## config.mk

```make
export PLATFORM = ihp-sg13g2
export DESIGN_NAME = vending_admin
export DESIGN_NICKNAME = d
export VERILOG_FILES = /design/src/rtl/vending_pkg.sv /design/src/rtl/vending_auth.sv /design/src/rtl/vending_admin.sv
export SDC_FILE = /design/constraint.sdc
export NUM_CORES = 1
export LEC_CHECK = 0
export ABC_CLOCK_PERIOD_IN_PS = 1800
export BUFFER_PORTS_ARGS = -buffer_cell sg13g2_buf_1
export CAP_MARGIN = 30
export CELL_PAD_IN_SITES_DETAIL_PLACEMENT = 1
export CELL_PAD_IN_SITES_GLOBAL_PLACEMENT = 1
export CORE_AREA = 24 24 144 147
export DETAILED_ROUTE_END_ITERATION = 8
export DIE_AREA = 0 0 168 171
export PLACE_DENSITY = 0.8
export SYNTH_ARGS = -nofsm -noshare
export SYNTH_HDL_FRONTEND = slang
export SYNTH_SLANG_ARGS = --single-unit
```

## constraint.sdc

```tcl
create_clock -name clk -period 1.8 [get_ports clk]
set_input_delay 0.27 -clock clk [delete_from_list [all_inputs] [get_ports clk]]
set_output_delay 0.27 -clock clk [all_outputs]
set_load 0.01 [all_outputs]
```

## src/rtl/vending_pkg.sv

```systemverilog
// Shared types for the operator-side vending admin block.
package vending_pkg;

    localparam int DEF_SUPPLY_W = 4;
    localparam int DEF_MONEY_W  = 11;

    typedef enum logic [1:0] {
        OP_RESTOCK      = 2'b00,
        OP_WITHDRAW     = 2'b01,
        OP_WITHDRAW_ALL = 2'b10,
        OP_LOGOUT       = 2'b11
    } op_e;

    typedef enum logic [1:0] {
        ST_IDLE    = 2'b00,
        ST_SESSION = 2'b01,
        ST_RESP    = 2'b10,
        ST_LOCKED  = 2'b11
    } state_e;

endpackage

```

## src/rtl/vending_auth.sv

```systemverilog
// PIN check, consecutive-failure counter and lockout timer.
module vending_auth #(
    parameter logic [3:0] ADMIN_PIN   = 4'hA,
    parameter int         MAX_FAILS   = 3,
    parameter int         LOCK_CYCLES = 16
) (
    input  logic       clk,
    input  logic       rst,
    input  logic       en_i,
    input  logic       pin_valid_i,
    input  logic [3:0] pin_i,
    output logic       auth_ok_o,
    output logic       auth_fail_o,
    output logic       lock_trip_o,
    output logic       lock_done_o,
    output logic       locked_o
);

    localparam int FW = $clog2(MAX_FAILS + 1);
    localparam int LW = (LOCK_CYCLES > 1) ? $clog2(LOCK_CYCLES) : 1;

    logic [FW-1:0] fail_cnt_q;
    logic [LW-1:0] lock_cnt_q;
    logic          locked_q;
    logic          attempt;

    // An attempt only counts while the session FSM is idle in admin mode.
    always_comb begin
        attempt     = en_i & pin_valid_i & ~locked_q;
        auth_ok_o   = attempt & (pin_i == ADMIN_PIN);
        auth_fail_o = attempt & (pin_i != ADMIN_PIN);
        lock_trip_o = auth_fail_o & (fail_cnt_q == FW'(MAX_FAILS - 1));
        lock_done_o = locked_q & (lock_cnt_q == LW'(LOCK_CYCLES - 1));
        locked_o    = locked_q;
    end

    // Failure counting and lockout countdown; lockout is independent of mode.
    always_ff @(posedge clk or posedge rst) begin
        if (rst) begin
            fail_cnt_q <= '0;
            lock_cnt_q <= '0;
            locked_q   <= 1'b0;
        end else if (lock_done_o) begin
            locked_q   <= 1'b0;
            fail_cnt_q <= '0;
            lock_cnt_q <= '0;
        end else if (locked_q) begin
            lock_cnt_q <= lock_cnt_q + 1'b1;
        end else if (lock_trip_o) begin
            locked_q   <= 1'b1;
            lock_cnt_q <= '0;
            fail_cnt_q <= FW'(MAX_FAILS);
        end else if (auth_fail_o) begin
            fail_cnt_q <= fail_cnt_q + 1'b1;
        end else if (auth_ok_o) begin
            fail_cnt_q <= '0;
        end
    end

endmodule

```

## src/rtl/vending_admin.sv

```systemverilog
// Operator session controller: restock supply and withdraw cash behind a PIN.
//
// state      | meaning
// -----------+------------------------------------------------------
// ST_IDLE    | logged out, waiting for a PIN in admin mode
// ST_SESSION | logged in, req_ready high, idle timer running
// ST_RESP    | one cycle after an accepted request, done/redlight out
// ST_LOCKED  | too many wrong PINs, PIN entry ignored until timer ends
module vending_admin
    import vending_pkg::*;
#(
    parameter int         SUPPLY_W    = DEF_SUPPLY_W,
    parameter int         MONEY_W     = DEF_MONEY_W,
    parameter logic [3:0] ADMIN_PIN   = 4'hA,
    parameter int         MAX_SUPPLY  = 15,
    parameter int         MAX_FAILS   = 3,
    parameter int         LOCK_CYCLES = 16,
    parameter int         TIMEOUT     = 64
) (
    input  logic                clk,
    input  logic                rst,
    input  logic                mode,
    input  logic                pin_valid,
    input  logic [3:0]          pin,
    input  logic                req_valid,
    output logic                req_ready,
    input  logic [1:0]          op,
    input  logic [SUPPLY_W-1:0] qty,
    input  logic [MONEY_W-1:0]  cash_amt,
    input  logic [SUPPLY_W-1:0] machine_supply,
    input  logic [MONEY_W-1:0]  machine_money,
    output logic [SUPPLY_W-1:0] new_supply,
    output logic [MONEY_W-1:0]  new_machine_money,
    output logic [MONEY_W-1:0]  cash_out,
    output logic                done,
    output logic                redlight,
    output logic                locked
);

    localparam int IW = (TIMEOUT > 1) ? $clog2(TIMEOUT) : 1;

    state_e              state_q;
    logic [IW-1:0]       idle_cnt_q;
    logic                req_ready_q, done_q, redlight_q;
    logic [SUPPLY_W-1:0] new_supply_q;
    logic [MONEY_W-1:0]  new_money_q, cash_out_q;

    logic auth_ok, auth_fail, lock_trip, lock_done;

    logic [SUPPLY_W:0]   restock_sum;
    logic                restock_fits, withdraw_fits;
    logic [SUPPLY_W-1:0] supply_d;
    logic [MONEY_W-1:0]  money_d, cash_d;
    logic                err_d;

    vending_auth #(
        .ADMIN_PIN   (ADMIN_PIN),
        .MAX_FAILS   (MAX_FAILS),
        .LOCK_CYCLES (LOCK_CYCLES)
    ) u_auth (
        .clk         (clk),
        .rst         (rst),
        .en_i        ((state_q == ST_IDLE) & ~mode),
        .pin_valid_i (pin_valid),
        .pin_i       (pin),
        .auth_ok_o   (auth_ok),
        .auth_fail_o (auth_fail),
        .lock_trip_o (lock_trip),
        .lock_done_o (lock_done),
        .locked_o    (locked)
    );

    // Request results; sums are one bit wider so neither balance can wrap.
    always_comb begin
        restock_sum   = {1'b0, machine_supply} + {1'b0, qty};
        restock_fits  = restock_sum <= (SUPPLY_W + 1)'(MAX_SUPPLY);
        withdraw_fits = cash_amt <= machine_money;
        supply_d      = machine_supply;
        money_d       = machine_money;
        cash_d        = '0;
        err_d         = 1'b0;
        case (op_e'(op))
            OP_RESTOCK: begin
                if (restock_fits) supply_d = restock_sum[SUPPLY_W-1:0];
                else              err_d    = 1'b1;
            end
            OP_WITHDRAW: begin
                if (withdraw_fits) begin
                    money_d = machine_money - cash_amt;
                    cash_d  = cash_amt;
                end else begin
                    err_d = 1'b1;
                end
            end
            OP_WITHDRAW_ALL: begin
                money_d = '0;
                cash_d  = machine_money;
            end
            default: ;
        endcase
    end

    // Session FSM with registered outputs; result registers hold between requests.
    always_ff @(posedge clk or posedge rst) begin
        if (rst) begin
            state_q      <= ST_IDLE;
            idle_cnt_q   <= '0;
            req_ready_q  <= 1'b0;
            done_q       <= 1'b0;
            redlight_q   <= 1'b0;
            new_supply_q <= '0;
            new_money_q  <= '0;
            cash_out_q   <= '0;
        end else begin
            done_q     <= 1'b0;
            redlight_q <= 1'b0;
            case (state_q)
                ST_IDLE: begin
                    if (auth_ok) begin
                        state_q     <= ST_SESSION;
                        req_ready_q <= 1'b1;
                        idle_cnt_q  <= '0;
                    end else if (auth_fail) begin
                        redlight_q <= 1'b1;
                        if (lock_trip) state_q <= ST_LOCKED;
                    end
                end
                ST_LOCKED: begin
                    if (lock_done) state_q <= ST_IDLE;
                end
                ST_SESSION: begin
                    if (mode) begin
                        state_q     <= ST_IDLE;
                        req_ready_q <= 1'b0;
                        idle_cnt_q  <= '0;
                    end else if (req_valid && req_ready_q) begin
                        idle_cnt_q   <= '0;
                        req_ready_q  <= 1'b0;
                        done_q       <= 1'b1;
                        redlight_q   <= err_d;
                        new_supply_q <= supply_d;
                        new_money_q  <= money_d;
                        cash_out_q   <= cash_d;
                        state_q      <= (op_e'(op) == OP_LOGOUT) ? ST_IDLE : ST_RESP;
                    end else if (idle_cnt_q == IW'(TIMEOUT - 1)) begin
                        state_q     <= ST_IDLE;
                        req_ready_q <= 1'b0;
                        idle_cnt_q  <= '0;
                    end else begin
                        idle_cnt_q <= idle_cnt_q + 1'b1;
                    end
                end
                default: begin
                    state_q     <= mode ? ST_IDLE : ST_SESSION;
                    req_ready_q <= ~mode;
                end
            endcase
        end
    end

    assign req_ready         = req_ready_q;
    assign done              = done_q;
    assign redlight          = redlight_q;
    assign new_supply        = new_supply_q;
    assign new_machine_money = new_money_q;
    assign cash_out          = cash_out_q;

endmodule

```

==> impl_results.md, run 1 <==
* Status: finished, final reports clean
* Setup bufs post-CTS at 0
* Initial Utilization at 38.1%
* Final setup violation count at 0
* Max_cap viols at 0
* Ys Warns at 1
* Largest net degree at the start of global routing at 9
* Die ar. at 0.0287 mm2
* # hold bufs at CTS at 0
* Most frequent cells in the layout: buf_1, nand2_1, o21ai_1
* Nets at 541
* Post-Syn Nets at 432
* Leading cell type in the layout, fill and taps excluded: buf_1
* Worst slew pin tran at 0.322 ns
* First-pass GRT wire length at 22.1 mm
* Switch Pwr at 939 uW
* GRT Metal3 Usage at 9.56%
* PwrDens at 535 mW/mm2
* Critical path arrival at 1.74 ns
* Tcrit/Tclk final at 91.0%
* Synthesized area per cell at 13.7 um2
* TritonCTS clock tree: done
* Post-Route WL at 13.9 mm
* Max clock buf depth at 2
* Reg-to-reg slack, setup at 0.38 ns
* Metal2 Resource Use GR at 18.3%
* RSZ-0062 raised after global routing: false
* DR DRC count at 0
* Num CTS Buffers at 9
* Post_cts resized at 0
* Width of the die at 168 um
* Clk slew on worst S/H paths at 0.05 ns
* Most used routing layer in global routing: Metal2
* Finished Cell Area at 0.00624 mm2
* Register area at 0.00216 mm2
* Share of cells above drive strength 1 at 3.19%
* Crit-path cells: buf_1, o21ai_1, a221oi_1, nor3_1, a221oi_1, buf_2, nor3_1, buf_1, a22oi_1, o21ai_1
* Mapped Cells at 391
* CP required at 1.90 ns
* CP peak stage delay at 0.23 ns
* Setup crit start kind: input port
* H-Tree Depth at 3
* Critical-path top delay cell: nor3_1
* Metal4 Resource Use GR at 0.0634%
* Clk pwr share at 12.3%
* Util after Layout at 44.4%
* Placed Area at 0.00609 mm2
* Fin Clk Skew at 0.00248 ns
* Bufs and invs on worst path at 3
* Dpl hpwl at 11.7 mm
* Worst Reg-to-Reg Cells at 8
* Logic pwr share at 27.6%
* Cell Area, Synth at 0.00536 mm2
* Worst Setup Slack, final at 0.161 ns
* Crit path capture type: flip-flop
* Seq/Total Area, Yosys at 40.2%
* Rows at 31
* VDD IR max at 13.4 mV
* Delay-heaviest family, CP: compound AO/OA/AOI/OAI gates
* Drt first pass iters at 4
* Overall power at 3.34 mW
* Final ANT Viol Nets at 0
* Leak at 457 nW
* Max Slew Vio Count at 0
* Antenna diodes at 0
* Later-pin clock latency in the skew report at 0.23 ns
* Fill count at 1077
* Vias per cell at 6.26
* RR Endpoint: new_machine_money[6]
* Reg power frac at 60.1%
* Clk sink count at 44
* Hold/Removal Path Class: input port to flip-flop
* Antenna violations before repair at 0
* Non-filler cells, final at 502
* Hold Crit Start: machine_money[10]
* Vias in the first global route at 3323
* Unique masters post-synth at 29
* Crit-path max FO at 8
* Vias after detailed routing at 3145
* Area growth, synth to finish at 16.4%
* Placed insts at 489
* Final hold viol count at 0
* GRT overflow at 0
* IO buf count at 70
* Avg WL per Cell at 27.6 um
* GR Util All Layers at 6.72%
* Fin crit period at 1.64 ns
* Chip Height at 171 um
* Core Box Area at 0.0141 mm2
* Multi-input gate area at 0.00294 mm2
* Initial DRC Count at 171
* Seq cells post-synth at 44
* CP Class: input port to flip-flop
* # IOs at 71
* GP Congestion at 0.518
* Pre-CTS WS at -0.0553 ns
* Rel. slew slack at 87.2%
* Hold Path Sink: new_machine_money[10]
* FMAX at 610 MHz
* Switching Fraction at 28.1%
* Max-fanout violation count at 0
* CTS root buf: buf_4
* Well-Tap Cells at 0
* Reg-to-Reg Start: state_q[0]
* Int Pwr at 2.40 mW
* Worst Hold Depth at 3
[per-layer routing]
| metal | share of wire (%) | wire (um) | up-vias |
|---|---|---|---|
| Metal1 | - | - | 1625 |
| Metal2 | 56 | 7750 | 1445 |
| Metal3 | 42 | 5760 | 75 |
| Metal4 | 2.7 | 368 | 0 |
| Metal5 | 0 | 0 | - |
[kinds of logic (layout without fill, tap and decap cells)]
family	Yosys count	count (layout)	share of synthesized area [%]
AO/OA/AOI/OAI	105	105	19.7
XOR/XNOR	13	13	3.52
multiplexers	5	5	1.69
AND/OR/NAND/NOR	182	182	30.0
buffers and inverters	42	153	4.84
flip-flops	44	44	40.2
[power groups by stage]
stage	sequential [mW]	combinational, mW	clock (mW)
after global placement	2.02	0.896	0
after floorplan	2.03	0.516	0
after CTS	2.01	0.943	0.426
after global routing	2.05	1.05	0.467
after detailed placement	2.03	0.934	0
final	2.01	0.921	0.412
[state kept, by name, summed over array words and instances, names as in the netlist]
signal / flops
u_auth.locked_o: 1
new_supply: 4
new_machine_money: 11
u_auth.fail_cnt_q: 2
state_q: 2
u_auth.lock_cnt_q: 4
redlight: 1
idle_cnt_q: 6
req_ready: 1
done: 1
cash_out: 11
[cells in the mapped netlist]
| cell | n | area [um2] |
|---|---|---|
| nor2b_1 | 17 | 154 |
| buf_1 | 13 | 94.3 |
| nand4_1 | 10 | 109 |
| or4_1 | 6 | 87.1 |
| a21o_1 | 8 | 102 |
| o21ai_1 | 45 | 408 |
| nand3b_1 | 6 | 76.2 |
| nor4_1 | 5 | 54.4 |
| nand3_1 | 20 | 181 |
| and2_1 | 6 | 54.4 |
| or2_1 | 3 | 27.2 |
| nand2_1 | 55 | 399 |
| nor3_1 | 10 | 90.7 |
| a221oi_1 | 7 | 102 |
| a22oi_1 | 18 | 195 |
| a21o_2 | 1 | 14.5 |
| nor3_2 | 1 | 16.3 |
| and3_1 | 2 | 25.4 |
| nand2b_1 | 12 | 109 |
| xnor2_1 | 8 | 116 |
| a21oi_1 | 26 | 236 |
| or3_2 | 1 | 14.5 |
| inv_1 | 27 | 147 |
| nor2b_2 | 1 | 12.7 |
| mux2_1 | 5 | 90.7 |
| dfrbpq_1 | 44 | 2160 |
| nor2_1 | 27 | 196 |
| buf_2 | 2 | 18.1 |
| xor2_1 | 5 | 72.6 |
[worst max-delay path by stage]
stage                      from              endpoint  cells after the start  slack (ns)
CTS                 cash_amt[0]           cash_out[2]                     11        0.19
global placement    cash_amt[6]           cash_out[5]                     10        0.02
detailed placement  cash_amt[5]           cash_out[2]                     11       -0.06
global route        cash_amt[6]           cash_out[2]                     10        0.03
floorplan           cash_amt[0]  new_machine_money[5]                      9        0.11
finish              cash_amt[6]           cash_out[2]                     10        0.16
[tightest hold or removal path, stage by stage]
cell	delay [ns]
buf_1	0.08
nand4_1	0.05
o21ai_1	0.04
[layout make-up]
class,count,area share [%]
multi-input cells,305,47.2
flip-flops and latches,44,34.5
repair buffers,113,13.5
inverters,27,2.36
clock buffers,9,2.09
clock inverters,4,0.349
[stage by stage]
stage                     hold WS, ns  setup TNS (ns)
after floorplan                 0.270               0
after global placement          0.274               0
after detailed placement        0.276          -0.143
after global routing            0.237               0
final                           0.249               0
after CTS                       0.231               0
(Power assumes the default switching activity.)
==> inputs of run 2 (changes only) <==
Settings changed: CORE_AREA 24 24 144 147 to 24 24 139 153, DIE_AREA 0 0 168 171 to 0 0 163 177.
==> run 2 against run 1 <==
Compared with the run above: non-clock buffer count rose by 6; flip-flop and latch count did not move; total power rose by 0.39%; sequential power barely moved; final cell count rose by 1.2%; core utilization fell by 0.61 points; clock skew rose by 0.0061 ns; die area rose by 0.43%; register-to-register slack barely moved; largest power group unchanged; clock-buffer cell count did not move; sequential share of layout area fell by 0.13 points; combinational power barely moved.
==> impl_results.md, run 2 (synthesis gave the netlist of run 1 again) <==
* Final hold viol count at 0 (unchanged)
* Vias after detailed routing at 3152 (+0.22%)
* Critical path arrival at 1.70 ns (-0.04 ns)
* Tcrit/Tclk final at 88.9% (-2.2 points)
* Num CTS Buffers at 9 (unchanged)
* GR Util All Layers at 6.48% (-0.24 points)
* Placed Area at 0.00611 mm2 (+0.39%)
* TritonCTS clock tree: done
* Worst Reg-to-Reg Cells at 8 (unchanged)
* CP Class: input port to flip-flop
* Final setup violation count at 0 (unchanged)
* Well-Tap Cells at 0 (unchanged)
* Die ar. at 0.0289 mm2 (+0.43%)
* Fin crit period at 1.60 ns (-0.0391 ns)
* IO buf count at 70 (unchanged)
* Reg-to-reg slack, setup at 0.37 ns (about the same)
* Finished Cell Area at 0.00626 mm2 (+0.38%)
* Hold/Removal Path Class: input port to flip-flop
* RR Endpoint: cash_out[1]
* Largest net degree at the start of global routing at 9 (unchanged)
* Post-Route WL at 13.7 mm (-1.0%)
* Antenna diodes at 0 (unchanged)
* Max clock buf depth at 2 (unchanged)
* Non-filler cells, final at 508 (+1.2%)
* CTS root buf: buf_4
* # hold bufs at CTS at 0 (unchanged)
* Multi-input gate area at 0.00294 mm2 (unchanged)
* Initial DRC Count at 148 (-13%)
* Share of cells above drive strength 1 at 2.56% (-0.63 points)
* Post_cts resized at 0 (unchanged)
* Leak at 473 nW (+3.4%)
* Later-pin clock latency in the skew report at 0.24 ns (about the same)
* DR DRC count at 0 (unchanged)
* Setup crit start kind: input port
* Placed insts at 495 (+1.2%)
* Avg WL per Cell at 27.0 um (-2.2%)
* Max-fanout violation count at 0 (unchanged)
* RSZ-0062 raised after global routing: false
* Setup bufs post-CTS at 0 (unchanged)
* Fill count at 1077 (unchanged)
* Crit-path max FO at 7 (-1)
* Worst Hold Depth at 3 (unchanged)
* Core Box Area at 0.0143 mm2 (+1.8%)
* Nets at 547 (+1.1%)
* Hold Crit Start: machine_supply[3]
* CP required at 1.90 ns (about the same)
* Clk slew on worst S/H paths at 0.04 ns (about the same)
* Area growth, synth to finish at 16.9%
* Most frequent cells in the layout: buf_1, nand2_1, o21ai_1
* Crit path capture type: flip-flop
* Vias per cell at 6.20 (-0.96%)
* First-pass GRT wire length at 21.4 mm (-3.4%)
* Status: finished, final reports clean
* TNS Setup at 0 ns (unchanged)
* PwrDens at 535 mW/mm2 (about the same)
* Vias in the first global route at 3327 (+0.12%)
* # IOs at 71 (unchanged)
* Overall power at 3.35 mW (+0.39%)
* GRT overflow at 0 (unchanged)
* GP Congestion at 0.528 (+1.9%)
* Rows at 33 (+6.5%)
* Max_cap viols at 0 (unchanged)
* Min Hold Slack at 0.230 ns (-0.0185 ns)
* Hold Path Sink: new_supply[3]
* VDD IR max at 4.46 mV (-67%)
* H-Tree Depth at 3 (unchanged)
* Antenna violations before repair at 0 (unchanged)
* Dpl hpwl at 11.5 mm (-2.1%)
* Clk sink count at 44 (unchanged)
* Leading cell type in the layout, fill and taps excluded: buf_1
* FMAX at 625 MHz (+2.4%)
* Width of the die at 163 um (-3.0%)
* Pre-CTS WS at -0.00323 ns (+0.0520 ns)
* Drt first pass iters at 4 (unchanged)
* Reg-to-Reg Start: state_q[0]
* Register area at 0.00216 mm2 (unchanged)
* Util after Layout at 43.8% (-0.61 points)
* Rel. slew slack at 84.9% (-2.3 points)
* Chip Height at 177 um (+3.5%)
* Worst Setup Slack, final at 0.200 ns (+0.0391 ns)
* Max Slew Vio Count at 0 (unchanged)
* Worst slew pin tran at 0.379 ns (+0.0570 ns)
* Final ANT Viol Nets at 0 (unchanged)
* Initial Utilization at 37.5% (-0.66 points)
* Fin Clk Skew at 0.00853 ns (+0.00605 ns)
## run 2: cell types whose count changed in the layout (fill, tap and decap cells not counted), sizes merged
cell	previous run	this run
buf	122	128
## run 2: how the worst max path moves through the flow
stage / end / start / depth (start not counted)
after floorplan: new_machine_money[5] / cash_amt[0] / 9
after global placement: cash_out[4] / machine_money[8] / 9
after detailed placement: cash_out[5] / cash_amt[5] / 10
after CTS: new_machine_money[4] / machine_money[3] / 10
after global routing: cash_out[8] / cash_amt[6] / 9
final: cash_out[8] / cash_amt[1] / 10
## run 2: per-layer routing
metal,vias to the layer above,global-route usage (%),share of wire [%],routed length (um)
Metal1,1638,-,-,-
Metal2,1450,17.0,55,7620
Metal3,64,9.68,42,5760
Metal4,0,0.110,2.6,362
Metal5,-,0,0,0
## run 2: worst max-delay path, cell delays in order
cell	delay, ns
buf_1	0.07
nand2b_1	0.10
a21o_2	0.17
a221oi_1	0.19
or4_1	0.16
a221oi_1	0.13
nor3_1	0.19
buf_1	0.21
a22oi_1	0.13
o21ai_1	0.09
## run 2: cell type report
class,instances,area share (%)
inverter,27,2.35
clock buffer,9,2.09
sequential,44,34.4
clock inverter,4,0.348
timing repair buffer,119,13.8
multi-input combinational,305,47.0
## run 2: report_power, final
part	switching (mW)	total, mW	internal [mW]
Combinational	0.547	0.922	0.375
Sequential	0.171	2.00	1.83
Clock	0.235	0.426	0.191
==> inputs of run 3 (changes only) <==
Settings changed: REMOVE_ABC_BUFFERS set to 1.
==> run 3 against run 2 <==
Compared with the run above: global-route usage shrank 0.069 points; flip-flop and latch count unchanged; sequential share of layout area about the same; total power down 0.72%; clock skew fell by 0.0035 ns; via count fell by 0.25%; non-clock buffer count fell by 2; worst hold slack better by 0.0060 ns; clock power shrank 2%; sequential power barely moved; critical endpoint is now cash_out[0].
==> impl_results.md, run 3 (synthesis gave the netlist of run 1 again) <==
* Tcrit/Tclk final at 90.0% (+1.1 points)
* Pre-CTS WS at -0.0412 ns (-0.0380 ns)
* Chip Height at 177 um (unchanged)
* Status: finished, final reports clean
* First-pass GRT wire length at 21.1 mm (-1.3%)
* Width of the die at 163 um (unchanged)
* Crit path capture type: flip-flop
* Leak at 473 nW (+0.12%)
* # IOs at 71 (unchanged)
* Critical-path top delay cell: a221oi_1
* Well-Tap Cells at 0 (unchanged)
* Hold/Removal Path Class: input port to flip-flop
* Fin Clk Skew at 0.00507 ns (-0.00346 ns)
* Most frequent cells in the layout: buf_1, nand2_1, o21ai_1
* Vias per cell at 6.21 (+0.14%)
* GRT overflow at 0 (unchanged)
* Crit-path cells: buf_1, nand2b_1, a21o_2, a221oi_1, or4_1, a221oi_1, buf_2, nor3_1, buf_1, a22oi_1, o21ai_1
* Placed Area at 0.00612 mm2 (about the same)
* CP peak stage delay at 0.23 ns (+0.02 ns)
* DR DRC count at 0 (unchanged)
* Critical path arrival at 1.72 ns (+0.02 ns)
* CTS root buf: buf_4
* Rel. slew slack at 85.7% (+0.83 points)
* Delay-heaviest family, CP: compound AO/OA/AOI/OAI gates
* VDD IR max at 6.80 mV (+52%)
* # hold bufs at CTS at 0 (unchanged)
* Worst Setup Slack, final at 0.180 ns (-0.0203 ns)
* Final setup violation count at 0 (unchanged)
* Max Slew Vio Count at 0 (unchanged)
* Worst slew pin tran at 0.358 ns (-0.0209 ns)
* Max_cap viols at 0 (unchanged)
* Avg WL per Cell at 26.8 um (-0.78%)
* Final hold viol count at 0 (unchanged)
* Antenna violations before repair at 0 (unchanged)
* Nets at 545 (-0.37%)
* Clk sink count at 44 (unchanged)
* Rows at 33 (unchanged)
* RSZ-0062 raised after global routing: false
* Die ar. at 0.0289 mm2 (unchanged)
* PwrDens at 531 mW/mm2 (-0.81%)
* Initial Utilization at 37.5% (unchanged)
* IO buf count at 70 (unchanged)
* Drt first pass iters at 4 (unchanged)
* Fill count at 1095 (+1.7%)
* Share of cells above drive strength 1 at 4.74% (+2.2 points)
* Antenna diodes at 0 (unchanged)
* GR Util All Layers at 6.41% (-0.069 points)
* Setup bufs post-CTS at 0 (unchanged)
* H-Tree Depth at 3 (unchanged)
* Max-fanout violation count at 0 (unchanged)
* Area growth, synth to finish at 17.0% (about the same)
* Initial DRC Count at 188 (+27%)
* Later-pin clock latency in the skew report at 0.23 ns (about the same)
* CP Class: input port to flip-flop
* Post-Route WL at 13.6 mm (-1.2%)
* GP Congestion at 0.523 (-1.0%)
* Post_cts resized at 0 (unchanged)
* Max clock buf depth at 2 (unchanged)
* Crit-path max FO at 5 (-2)
* Num CTS Buffers at 9 (unchanged)
* Clk slew on worst S/H paths at 0.05 ns (about the same)
* Vias in the first global route at 3240 (-2.6%)
* Dpl hpwl at 11.3 mm (-0.98%)
* Finished Cell Area at 0.00627 mm2 (about the same)
* Bufs and invs on worst path at 3 (+1)
* Fin crit period at 1.62 ns (+0.0203 ns)
* Setup crit start kind: input port
* Leading cell type in the layout, fill and taps excluded: buf_1
* CP required at 1.90 ns (about the same)
* Largest net degree at the start of global routing at 9 (unchanged)
* FMAX at 617 MHz (-1.3%)
* Core Box Area at 0.0143 mm2 (unchanged)
* Vias after detailed routing at 3144 (-0.25%)
* TritonCTS clock tree: done
* Final ANT Viol Nets at 0 (unchanged)
-- run 3: cell types whose count changed in the layout (fill, tap and decap cells not counted) --
cell / previous run / this run
buf_2: 0 / 11
buf_1: 119 / 106
-- run 3: worst min-delay path: stages --
cell     delay (ns)
buf_1          0.06
a21oi_1        0.05
o21ai_1        0.05
-- run 3: final cells by class --
cell class	count	area, um2	share of cell area, %
multi-input combinational	305	2940	47.0
clock buffer	9	131	2.08
clock inverter	4	21.8	0.347
sequential	44	2160	34.4
inverter	27	147	2.34
timing repair buffer	117	869	13.9
-- run 3: final timing paths --
kind                                         from                   end  slack [ns]  cells after the start
worst max register to register         state_q[0]  new_machine_money[3]        0.39                      9
worst max-delay path                  cash_amt[1]           cash_out[0]        0.18                     11
max in group asynchronous                     rst  new_machine_money[4]        1.06                      4
worst min-delay path            machine_supply[3]         new_supply[3]        0.24                      3
min in group asynchronous                     rst           cash_out[0]        0.35                      2
worst min register to register        cash_out[9]           cash_out[9]        0.28                      2
-- run 3: per-layer routing --
metal / routed length [um] / vias to the layer above / track usage [%]
Metal1: - / 1640 / -
Metal2: 7710 / 1451 / 17.0
Metal3: 5550 / 53 / 9.48
Metal4: 315 / 0 / 0
Metal5: 0 / - / 0
-- run 3: power breakdown --
group / internal (mW) / switching [mW] / total [mW]
clock network: 0.191 / 0.226 / 0.417
logic: 0.378 / 0.533 / 0.911
registers: 1.83 / 0.167 / 2.00
-- run 3: through the flow --
stage                     cells  hold WS [ns]  setup TNS [ns]  power [mW]  utilization [%]
after floorplan             376         0.270           -3.16        2.54                -
after global placement      493         0.272               0        2.91             42.7
after CTS                   506         0.214               0        3.38             43.8
after detailed placement    493         0.275          -0.160        2.95             42.7
after global routing        506         0.207               0        3.54             43.8
final                       506         0.236               0        3.33             43.8
